===== config.mk =====
export PLATFORM = ihp-sg13g2
export DESIGN_NAME = commit_fifo
export DESIGN_NICKNAME = d
export VERILOG_FILES = /design/src/rtl/commit_fifo.sv
export SDC_FILE = /design/constraint.sdc
export NUM_CORES = 1
export LEC_CHECK = 0
export BUFFER_PORTS_ARGS = -buffer_cell sg13g2_buf_2
export CAP_MARGIN = 20
export CORE_AREA = 20 20 439 442
export DETAILED_ROUTE_END_ITERATION = 10
export DIE_AREA = 0 0 459 462
export HOLD_SLACK_MARGIN = 0.06
export PLACE_DENSITY_LB_ADDON = 0.05
export SYNTH_ARGS = -nofsm -noshare
export SYNTH_HDL_FRONTEND = slang
export SYNTH_SLANG_ARGS = --single-unit

===== constraint.sdc =====
create_clock -name clk -period 3.2 [get_ports clk]
set_clock_uncertainty 0.15 [all_clocks]
set_input_delay 0.64 -clock clk [delete_from_list [all_inputs] [get_ports clk]]
set_output_delay 0.64 -clock clk [all_outputs]
set_load 0.01 [all_outputs]

===== src/rtl/commit_fifo.sv =====
// Synchronous FIFO holding expected commits; head is presented combinationally.
module commit_fifo #(
  parameter int WIDTH = 37,
  parameter int DEPTH = 16
) (
  input  logic                     clk,
  input  logic                     reset,
  input  logic                     push,
  input  logic                     pop,
  input  logic [WIDTH-1:0]         din,
  output logic [WIDTH-1:0]         dout,
  output logic                     full,
  output logic                     empty,
  output logic [$clog2(DEPTH):0]   count
);

  localparam int AW = $clog2(DEPTH);
  localparam logic [AW:0]   DEPTH_C   = (AW+1)'(DEPTH);
  localparam logic [AW:0]   COUNT_ONE = (AW+1)'(1);
  localparam logic [AW-1:0] PTR_ONE   = AW'(1);

  logic [WIDTH-1:0] mem_q [DEPTH];
  logic [AW-1:0]    wr_ptr_q;
  logic [AW-1:0]    rd_ptr_q;
  logic [AW:0]      count_q;
  logic             do_push;
  logic             do_pop;

  assign full    = (count_q == DEPTH_C);
  assign empty   = (count_q == {(AW+1){1'b0}});
  assign do_push = push && !full;
  assign do_pop  = pop && !empty;
  assign dout    = mem_q[rd_ptr_q];
  assign count   = count_q;

  always_ff @(posedge clk) begin
    if (do_push) mem_q[wr_ptr_q] <= din;
  end

  // Pointers wrap on their own because DEPTH is a power of two.
  always_ff @(posedge clk or posedge reset) begin
    if (reset) begin
      wr_ptr_q <= {AW{1'b0}};
      rd_ptr_q <= {AW{1'b0}};
      count_q  <= {(AW+1){1'b0}};
    end else begin
      if (do_push) wr_ptr_q <= wr_ptr_q + PTR_ONE;
      if (do_pop)  rd_ptr_q <= rd_ptr_q + PTR_ONE;
      case ({do_push, do_pop})
        2'b10:   count_q <= count_q + COUNT_ONE;
        2'b01:   count_q <= count_q - COUNT_ONE;
        default: count_q <= count_q;
      endcase
    end
  end

endmodule


* Word level (Yosys, flattened, before mapping) *
Memory sizes are Yosys's and may differ from the RTL's.
Index checks and enable logic that the tools add are counted.

storage, ports and cells
  flip-flop bits (word level) = 13
  memories = 1
  memory bits (writable) = 592
  output and inout bits = 44
  word-level logic and storage cells = 20

memory list
  memory  depth  bits a word  rd ports  clocked after Yosys merged registers in  wr ports  RTL line  text
  mem_q   16     37           1         0                                        1         22        logic [WIDTH-1:0] mem_q [DEPTH];

cells by class
  reduce and logical (&&, ||, !) cells = 6
  add/subtract/negate cells = 4
  mux-type cells = 3
  equal/unequal tests = 3

operator list
  cell                 count
  $pmux 5 s2           1
  $add 4x1->4 const B  2
  $add 5x1->5 const B  1
  $eq 5x5->1 const B   1
  $logic_not 5->1      1
  $sub 5x1->5 const B  1
  $eq 2x1->1 const B   1
  $eq 2x2->1 const B   1
  $logic_and 1x1->1    2
  $logic_not 1->1      2
  $mux 1               2
  $reduce_bool 2->1    1

* Longest topological paths before layout *
Gate-level depths: netlist of run 1.

  word-level depth = 5
  depth in mapped cells = 10
  mapped depth without buffers = 5

* Worst setup path after synthesis of run 1 *
Ideal clock, no wire load.

  path kind = register to output
  start point = register rd_ptr_q[0]
  end point = output port dout[10]
  path buffers = 4
  data arrival time = 1175 ps
  stages on the path, launching flop included = 7
  path slack = 1235 ps
  cells stage by stage = dfrbpq_1 -> buf_2 -> buf_4 -> buf_2 -> buf_4 -> mux4_1 -> mux4_1

between the ends
  longest elaborated chain between the ends = 1

RTL lines
  item                    RTL line  text
  from (decl)             24        logic [AW-1:0] rd_ptr_q;
  from (signal assigned)  44        rd_ptr_q <= {AW{1'b0}};
  from (signal assigned)  48        if (do_pop) rd_ptr_q <= rd_ptr_q + PTR_ONE;
  $mem_v2 16x37           -
  to (decl)               11        output logic [WIDTH-1:0] dout,

No other way between the ends.

* Worst setup path in the final report of run 1 *
  start point = register rd_ptr_q[0]
  end point = output port dout[12]

The elaborated chain is that of the path after synthesis.

==> results.py, run 1 <==
metrics = {
    "routing": {
        "wl_um": 113700,
        "routedWlPerCell_um": 41.06,
        "drt_first_pass_iters": 6,
        "num_vias": 16380,
        "drc": 0,
        "vias_per_cell": 5.916,
        "antenna_violating_nets_post_route": 0,
        "first_iter_violations": 474,
    },
    "clock_network": {
        "cts-root-to-sink-buffers": 3,
        "path_clk_slew_ps": 30,
        "cts_setup_buffers": 0,
        "cts_repair_resize_count": 0,
        "post_cts_hold_buffer_count": 0,
        "tritoncts_clock_tree": "built",
        "h-tree-depth": 4,
        "numCtsBuffers": 93,
        "root_buffer": "sg13g2_buf_16",
        "cts.sinks": 605,
        "worstSkewPairLatency_ps": 350,
    },
    "timing": {
        "worst_pin_slew_ps": 532.7,
        "fin_setup_tns_ps": 0,
        "maxSlewHeadroom_pct": 78.76,
        "hold_viol": 0,
        "final_max_slew_viol_count": 0,
        "rsz_0062_raised_after_global_routing": "no",
        "fin_crit_ps": 2861,
        "post_route_clock_period_utilization_pct": 89.40,
        "finalSetupViolations": 0,
        "layout_setup_ws_ps": 339.3,
        "max_freq_ghz": 0.3496,
        "pins_over_their_fanout_limit": 1,
    },
    "grt": {
        "grt_first_pass_wirelength_um": 163200,
        "grt_max_degree": 17,
        "grt_pass1_vias": 18560,
        "globalRouteTotalUtil_pct": 6.966,
        "grt_antenna_before_repair": 1,
        "gr-total-overflow": 0,
    },
    "placed_design": {
        "gpl.final_weighted_congestion": 0.4675,
        "detailed_place_hpwl_um": 83360,
        "placed_cells": 2671,
        "place_ws_ps": 601.4,
        "port_buffers": 84,
        "post_dp_cell_area_sq_um": 56180,
    },
    "synthesis": {
        "synth_top_flop_cell": "sg13g2_dfrbpq_1",
        "yosysMostFrequentCell": "sg13g2_dfrbpq_1",
        "synth_top_cells_by_area": "sg13g2_dfrbpq_1 (57%), sg13g2_mux2_1 (20%), sg13g2_mux4_1 (8.6%)",
        "ys_warn_count": 1,
        "postSynthAreaPerCell_sq_um": 27.09,
        "synthCells": 1932,
        "synth.distinct_cells": 34,
        "cell_type_contributing_the_most_total_cell_area_after_synthesis": "sg13g2_dfrbpq_1",
        "seq_total_area_yosys_pct": 56.63,
        "synth.cells.most_frequent": "sg13g2_dfrbpq_1 (605), sg13g2_mux2_1 (579), sg13g2_mux4_1 (118)",
        "synthesis.area_sq_um": 52340,
        "ys_seq_elements": 605,
        "netlist.area_leader.share_pct": 56.63,
    },
    "pwr": {
        "p_leak_nw": 7493,
        "powerDensity_nw_per_um2": 527.6,
        "worst_ir_drop_vdd_v": 0.004750,
        "power_mw": 31.97,
    },
    "critical_path": {
        "critPathMaxStageDelay_ps": 400,
        "crit_path_cell_trace": "buf_8 -> buf_2 -> buf_1 -> mux4_1 -> mux4_1 -> buf_2",
        "family_with_the_most_delay_on_the_worst_path": "buffers and inverters",
        "critical_path_arrival_ps": 2070,
        "critical_path.max_fanout": 8,
        "r2r_cell_count": 7,
        "crit_path_top_delay_cell": "sg13g2_buf_1",
        "startpoint_class_of_the_critical_path": "flip-flop",
        "end_kind": "output pin",
        "critical_path_class": "flip-flop to output pin",
        "path_depth": 6,
        "crit_buf_inv": 4,
        "cp.required_ps": 2410,
    },
    "die": {
        "die_h_um": 462,
        "tap-cell-count": 0,
        "i_o_pin_cnt": 85,
        "initial_utilization_pct": 30.07,
        "core_sq_um": 174000,
        "die_x_um": 459,
        "fp.dieArea_sq_um": 212100,
        "row_count": 110,
    },
    "min_path": {
        "worstHoldPathType": "flip-flop to flip-flop",
        "hold_path_stages": 1,
    },
    "layout": {
        "finish.instance_area_sq_um": 60600,
        "fillcell_total": 10710,
        "post_layout_cell_count": 2769,
        "post_route_cells_drive_above_1_share_pct": 10.44,
        "areaGrowthSynthToFinish_pct": 15.78,
        "design.final.nets": 2807,
        "multi_input_combinational_cell_area_sq_um": 19130,
        "seqCellArea_sq_um": 29640,
        "diodes": 0,
    },
    "outcome": {
        "run_status": "finished, violations left",
        "violations": "fanout limit",
    },
    "job": {
        "timing.max_cap.violations": 0,
    },
}
==> final timing paths <==
path	end	start	slack [ps]
max	dout[12]	rd_ptr_q[0]	340
min	mem_q[5][32]	mem_q[5][32]	160
max reg2reg	mem_q[1][21]	count[1]	850
min reg2reg	mem_q[5][32]	mem_q[5][32]	160
max in group asynchronous	rd_ptr_q[3]	reset	2010
min in group asynchronous	count[1]	reset	480
==> layer usage <==
metal,global-route usage [%],up-vias,wire length [um]
Metal3,12.56,59,55730
Metal1,-,8707,-
Metal5,0,-,0
Metal4,0.03296,0,405
Metal2,15.48,7615,57550
==> registers in the layout, indices dropped and copies added (netlist names) <==
register	count
mem_q	592
count	5
rd_ptr_q	4
wr_ptr_q	4
==> kinds of logic (layout without fill, tap and decap cells) <==
| family | count (synthesis) | count (layout) | synth area share (%) |
|---|---|---|---|
| flops | 605 | 605 | 56.63 |
| other cells | 1 | 592 | 0.01387 |
| simple gates | 206 | 206 | 3.345 |
| xor+xnor | 9 | 9 | 0.2496 |
| compound gates | 151 | 151 | 2.921 |
| mux | 733 | 733 | 30.03 |
| buf+inv | 227 | 473 | 6.808 |
==> power breakdown <==
part | switching (mW) | total (mW) | internal, mW
logic | 3.78 | 8.79 | 5.01
registers | 1.23 | 16.4 | 15.1
clock network | 2.39 | 6.83 | 4.42
==> cells in the final DEF, fill, tap and decap left out, drive strengths merged, types with 23 or more instances in the layout <==
| cell | n |
|---|---|
| mux2 | 615 |
| dfrbpq | 605 |
| tiehi | 592 |
| buf | 462 |
| mux4 | 118 |
| o21ai | 91 |
| nand2b | 59 |
| nand2 | 54 |
| nor2 | 37 |
| nand3 | 26 |
| a221oi | 23 |
==> final cells by class <==
class	instances	area share (%)
inverter	11	0.1048
tie	592	7.090
multi-input combinational	1099	31.57
timing repair buffer	364	5.030
sequential	605	48.91
clock buffer	98	7.299
==> metrics by stage <==
stage               util, %  hold slack, ps
finish                34.82           162.7
floorplan                 -           146.7
detailed placement    32.28           157.7
global route          34.82           168.9
CTS                   34.82           165.6
global placement      32.28           156.6
Note: power is estimated with default switching activity, not from simulation.
==> run 2: changes to the inputs <==
==> constraint.sdc (replaced) <==
create_clock -name clk -period 3.2 [get_ports clk]
set_clock_uncertainty 0.15 [all_clocks]
set_input_delay 0.64 -clock clk [delete_from_list [all_inputs] [get_ports clk]]
set_output_delay 0.64 -clock clk [all_outputs]
set_load 0.05 [all_outputs]
==> run 2 against run 1 <==
  * The flow still finishes with violations (fanout limit)
  * Via count decreased by 0.27%
  * First-iteration DRC count increased by 4.9%
  * Non-clock buffer count decreased by 5
  * Die area unchanged
  * Maximum frequency decreased by 1.7%
  * Sequential power about the same
  * Global-route usage decreased by 0.12 points
  * Critical path type unchanged
  * Largest cell class unchanged
  * Largest power group unchanged
  * Highest routed layer is now Metal5
==> results.py, run 2 (synthesized netlist as in run 1, its figures left out) <==
metrics = {
    "min_path": {
        "worstHoldPathType": "flip-flop to flip-flop",
    },
    "critical_path": {
        "critical_path_arrival_ps": 2120,
        "end_kind": "output pin",
        "cp.required_ps": 2410,
        "startpoint_class_of_the_critical_path": "flip-flop",
        "critical_path.max_fanout": 8,
        "critical_path_class": "flip-flop to output pin",
    },
    "layout": {
        "design.final.nets": 2802,
        "register_containing_the_most_flip_flops_in_the_final_layout": "mem_q",
        "layout_commonest_cell": "sg13g2_dfrbpq_1",
        "largest_reg_flops": 592,
        "fillcell_total": 10710,
        "final_cell_mix": "sg13g2_dfrbpq_1 (605), sg13g2_tiehi (592), sg13g2_mux2_1 (579)",
        "areaGrowthSynthToFinish_pct": 15.99,
        "post_route_cells_drive_above_1_share_pct": 10.93,
        "diodes": 0,
    },
    "grt": {
        "globalRouteTotalUtil_pct": 6.844,
        "grt_pass1_vias": 18460,
        "gr-total-overflow": 0,
        "grt_first_pass_wirelength_um": 160300,
        "grt_antenna_before_repair": 0,
        "grt_max_degree": 17,
    },
    "clock_network": {
        "cts-root-to-sink-buffers": 3,
        "numCtsBuffers": 93,
        "h-tree-depth": 4,
        "cts.sinks": 605,
        "tritoncts_clock_tree": "built",
        "post_cts_hold_buffer_count": 0,
        "path_clk_slew_ps": 30,
        "cts_setup_buffers": 0,
        "worstSkewPairLatency_ps": 350,
        "root_buffer": "sg13g2_buf_16",
    },
    "pwr": {
        "p_leak_nw": 7486,
        "worst_ir_drop_vdd_v": 0.01287,
        "powerDensity_nw_per_um2": 541.7,
        "power_mw": 32.89,
    },
    "routing": {
        "routedWlPerCell_um": 40.51,
        "drt_first_pass_iters": 4,
        "first_iter_violations": 497,
        "vias_per_cell": 5.910,
        "num_vias": 16340,
        "antenna_violating_nets_post_route": 0,
        "drc": 0,
        "wl_um": 112000,
    },
    "timing": {
        "worst_hold_slack_ps": 161.4,
        "pins_over_their_fanout_limit": 1,
        "rsz_0062_raised_after_global_routing": "yes",
        "hold_viol": 0,
        "finalSetupViolations": 0,
        "worst_pin_slew_ps": 553.2,
        "maxSlewHeadroom_pct": 77.94,
        "max_freq_ghz": 0.3436,
        "final_max_slew_viol_count": 0,
        "post_route_clock_period_utilization_pct": 90.94,
        "fin_crit_ps": 2910,
    },
    "job": {
        "timing.max_cap.violations": 0,
    },
    "die": {
        "die_x_um": 459,
        "die_h_um": 462,
        "i_o_pin_cnt": 85,
        "core_sq_um": 174000,
        "fp.dieArea_sq_um": 212100,
        "initial_utilization_pct": 30.07,
        "tap-cell-count": 0,
        "row_count": 110,
    },
    "placed_design": {
        "port_buffers": 84,
        "detailed_place_hpwl_um": 81060,
        "gpl.final_weighted_congestion": 0.4633,
    },
    "outcome": {
        "run_status": "finished, violations left",
        "violations": "fanout limit",
    },
}
run 2: power breakdown:
group	switching, mW	total [mW]	internal (mW)
logic	4.63	9.69	5.06
clock network	2.39	6.82	4.42
registers	1.25	16.4	15.1
total	8.27	32.9	24.6
run 2: per-stage QoR:
step,TNS [ps],area (sq um),worst slack [ps],instances,util (%)
floorplan,0,56630,1101,2523,-
global placement,0,56280,566.8,2666,32.34
detailed placement,0,56280,543.0,2666,32.34
CTS,0,60700,75.73,2764,34.88
global route,-7.174,60710,-7.174,2764,34.88
finish,0,60710,290.0,2764,34.88
run 2: area by class of cell:
class                      instances  area [sq um]  area share [%]
sequential                       605         29640           48.82
clock buffer                      98          4424           7.287
timing repair buffer             359          3152           5.191
multi-input combinational       1099         19130           31.52
inverter                          11         63.50          0.1046
tie                              592          4296           7.077
run 2: path summary, 6_finish.rpt:
kind	startpoint	end	slack (ps)	depth (start not counted)
max	rd_ptr_q[1]	dout[12]	290	7
min	mem_q[13][36]	mem_q[13][36]	160	1
max reg2reg	count[1]	mem_q[5][3]	940	7
max in group asynchronous	reset	rd_ptr_q[3]	2070	3
min reg2reg	mem_q[13][36]	mem_q[13][36]	160	1
min in group asynchronous	reset	count[4]	470	2
run 2: routing by layer:
layer / GRT usage [%] / wire [um] / part of all wire (%) / up-vias
Metal5: 0 / 7 / 0.0063 / -
Metal2: 15.02 / 56390 / 50 / 7591
Metal1: - / - / - / 8686
Metal4: 0 / 177 / 0.16 / 2
Metal3: 12.52 / 55380 / 49 / 57
run 2: what timing repair did:
item	in CTS	in global routing
hold endpoints to repair	0	0
gates resized for setup	0	3
endpoints found under the setup margin	0	4
run 2: worst max-delay path: stages (launching register included):
cell             delay (ps)
sg13g2_dfrbpq_1         250
sg13g2_buf_2            210
sg13g2_buf_2            230
sg13g2_buf_1            250
sg13g2_buf_1            270
sg13g2_mux4_1           190
sg13g2_mux4_1           210
sg13g2_buf_2            150
==> run 3: changes to the inputs <==
--- a/config.mk
+++ b/config.mk
@@ -7,9 +7,9 @@
 export LEC_CHECK = 0
 export BUFFER_PORTS_ARGS = -buffer_cell sg13g2_buf_2
 export CAP_MARGIN = 20
-export CORE_AREA = 20 20 439 442
+export CORE_AREA = 20 20 363 536
 export DETAILED_ROUTE_END_ITERATION = 10
-export DIE_AREA = 0 0 459 462
+export DIE_AREA = 0 0 383 556
 export HOLD_SLACK_MARGIN = 0.06
 export PLACE_DENSITY_LB_ADDON = 0.05
 export SYNTH_ARGS = -nofsm -noshare
==> run 3 against run 2 <==
  * The flow still finishes with violations (fanout limit)
  * Utilization down 0.23 points
  * First-iteration DRC count up 25%
  * Non-clock buffer count grew 10
  * Combinational power barely moved
  * Worst setup slack better by 14 ps
  * Highest routed layer unchanged
==> results.py, run 3 (synthesized netlist as in run 1, its figures left out) <==
metrics = {
    "layout": {
        "layout_commonest_cell": "sg13g2_dfrbpq_1",
        "areaGrowthSynthToFinish_pct": 15.78,
        "register_containing_the_most_flip_flops_in_the_final_layout": "mem_q",
        "postLayoutCoreUtil_pct": 34.65,
        "finish.instance_area_sq_um": 60600,
        "final_cell_mix": "sg13g2_dfrbpq_1 (605), sg13g2_tiehi (592), sg13g2_mux2_1 (579)",
        "post_route_cells_drive_above_1_share_pct": 10.02,
        "diodes": 0,
        "post_layout_cell_count": 2774,
        "largest_reg_flops": 592,
        "design.final.nets": 2812,
    },
    "grt": {
        "gr-total-overflow": 0,
        "grt_antenna_before_repair": 1,
        "grt_pass1_vias": 18400,
        "grt_first_pass_wirelength_um": 163700,
        "grt_max_degree": 17,
        "globalRouteTotalUtil_pct": 7.026,
    },
    "clock_network": {
        "cts_setup_buffers": 0,
        "root_buffer": "sg13g2_buf_16",
        "cts_repair_resize_count": 0,
        "numCtsBuffers": 93,
        "tritoncts_clock_tree": "built",
        "path_clk_slew_ps": 30,
        "cts.sinks": 605,
        "cts-root-to-sink-buffers": 3,
        "h-tree-depth": 4,
        "post_cts_hold_buffer_count": 0,
        "worstSkewPairLatency_ps": 350,
    },
    "outcome": {
        "violations": "fanout limit",
        "run_status": "finished, violations left",
    },
    "timing": {
        "worst_pin_slew_ps": 803.8,
        "maxSlewHeadroom_pct": 67.94,
        "pins_over_their_fanout_limit": 1,
        "fin_crit_ps": 2896,
        "final_max_slew_viol_count": 0,
        "rsz_0062_raised_after_global_routing": "no",
        "hold_viol": 0,
        "max_freq_ghz": 0.3454,
        "finalSetupViolations": 0,
        "post_route_clock_period_utilization_pct": 90.49,
        "fin_setup_tns_ps": 0,
    },
    "critical_path": {
        "r2r_cell_count": 6,
        "end_kind": "output pin",
        "startpoint_class_of_the_critical_path": "flip-flop",
        "critical_path.max_fanout": 8,
        "critical_path_arrival_ps": 2110,
        "critical_path_class": "flip-flop to output pin",
        "r2r_end": "mem_q[10][14]",
        "worstReg2RegStart": "count[3]",
        "timing.reg2reg.setup_slack_ps": 770,
        "cp.required_ps": 2410,
    },
    "routing": {
        "wl_um": 114500,
        "vias_per_cell": 5.937,
        "antenna_violating_nets_post_route": 0,
        "first_iter_violations": 619,
        "drc": 0,
        "routedWlPerCell_um": 41.29,
        "num_vias": 16470,
        "drt_first_pass_iters": 4,
    },
    "pwr": {
        "powerDensity_nw_per_um2": 542.9,
        "p_leak_nw": 7536,
        "power_mw": 32.90,
        "worst_ir_drop_vdd_v": 0.007531,
    },
    "die": {
        "row_count": 135,
        "fp.dieArea_sq_um": 212900,
        "initial_utilization_pct": 29.93,
        "core_sq_um": 174900,
        "die_h_um": 556,
        "tap-cell-count": 0,
        "i_o_pin_cnt": 85,
        "die_x_um": 383,
    },
    "job": {
        "timing.max_cap.violations": 0,
    },
    "placed_design": {
        "gpl.final_weighted_congestion": 0.4725,
        "detailed_place_hpwl_um": 83720,
        "port_buffers": 84,
        "placed_cells": 2676,
        "post_dp_cell_area_sq_um": 56180,
    },
    "min_path": {
        "worstHoldPathType": "flip-flop to flip-flop",
        "min_delay_worst_endpoint": "mem_q[6][27]",
        "hold_path.startpoint": "mem_q[6][27]",
        "hold_path_stages": 1,
    },
}
[run 3: critical path, cell delays in order, from the launching register on]
cell and delay (ps):
sg13g2_dfrbpq_1 200, sg13g2_buf_2 150, sg13g2_buf_1 280, sg13g2_buf_2 250, sg13g2_buf_1 280, sg13g2_mux4_1 210, sg13g2_mux4_1 230, sg13g2_buf_2 160
[run 3: layout make-up]
class	count	area, sq um
fill	10800	114300
tie	592	4296
sequential	605	29640
multi-input combinational	1099	19130
timing repair buffer	369	3048
clock buffer	98	4424
inverter	11	63.50
[run 3: through the flow]
stage | hold WS [ps] | setup WS [ps]
floorplan | 146.7 | 1101
global placement | 156.6 | 398.2
detailed placement | 157.6 | 427.4
CTS | 165.1 | 109.3
global route | 171.3 | 5.759
finish | 163.4 | 304.4
[run 3: where the power goes]
group          internal (mW)  switching [mW]
clock                   4.42            2.39
combinational           5.03            4.69
sequential              15.1            1.23
[run 3: worst max path at each step]
stage | start | to | slack (ps) | cells after the start
CTS | rd_ptr_q[1] | dout[11] | 110 | 7
global route | rd_ptr_q[1] | dout[11] | 6 | 7
global placement | push | mem_q[10][2] | 400 | 6
detailed placement | push | mem_q[10][2] | 430 | 6
floorplan | rd_ptr_q[0] | dout[28] | 1100 | 7
finish | rd_ptr_q[1] | dout[11] | 300 | 7
[run 3: per-layer routing]
metal / wire [um] / part of all wire, % / track usage (%) / up-vias
Metal2: 63130 / 55 / 17.22 / 7658
Metal5: 12 / 0.010 / 0 / -
Metal3: 50730 / 44 / 11.42 / 90
Metal4: 659 / 0.58 / 0 / 4
Metal1: - / - / - / 8717
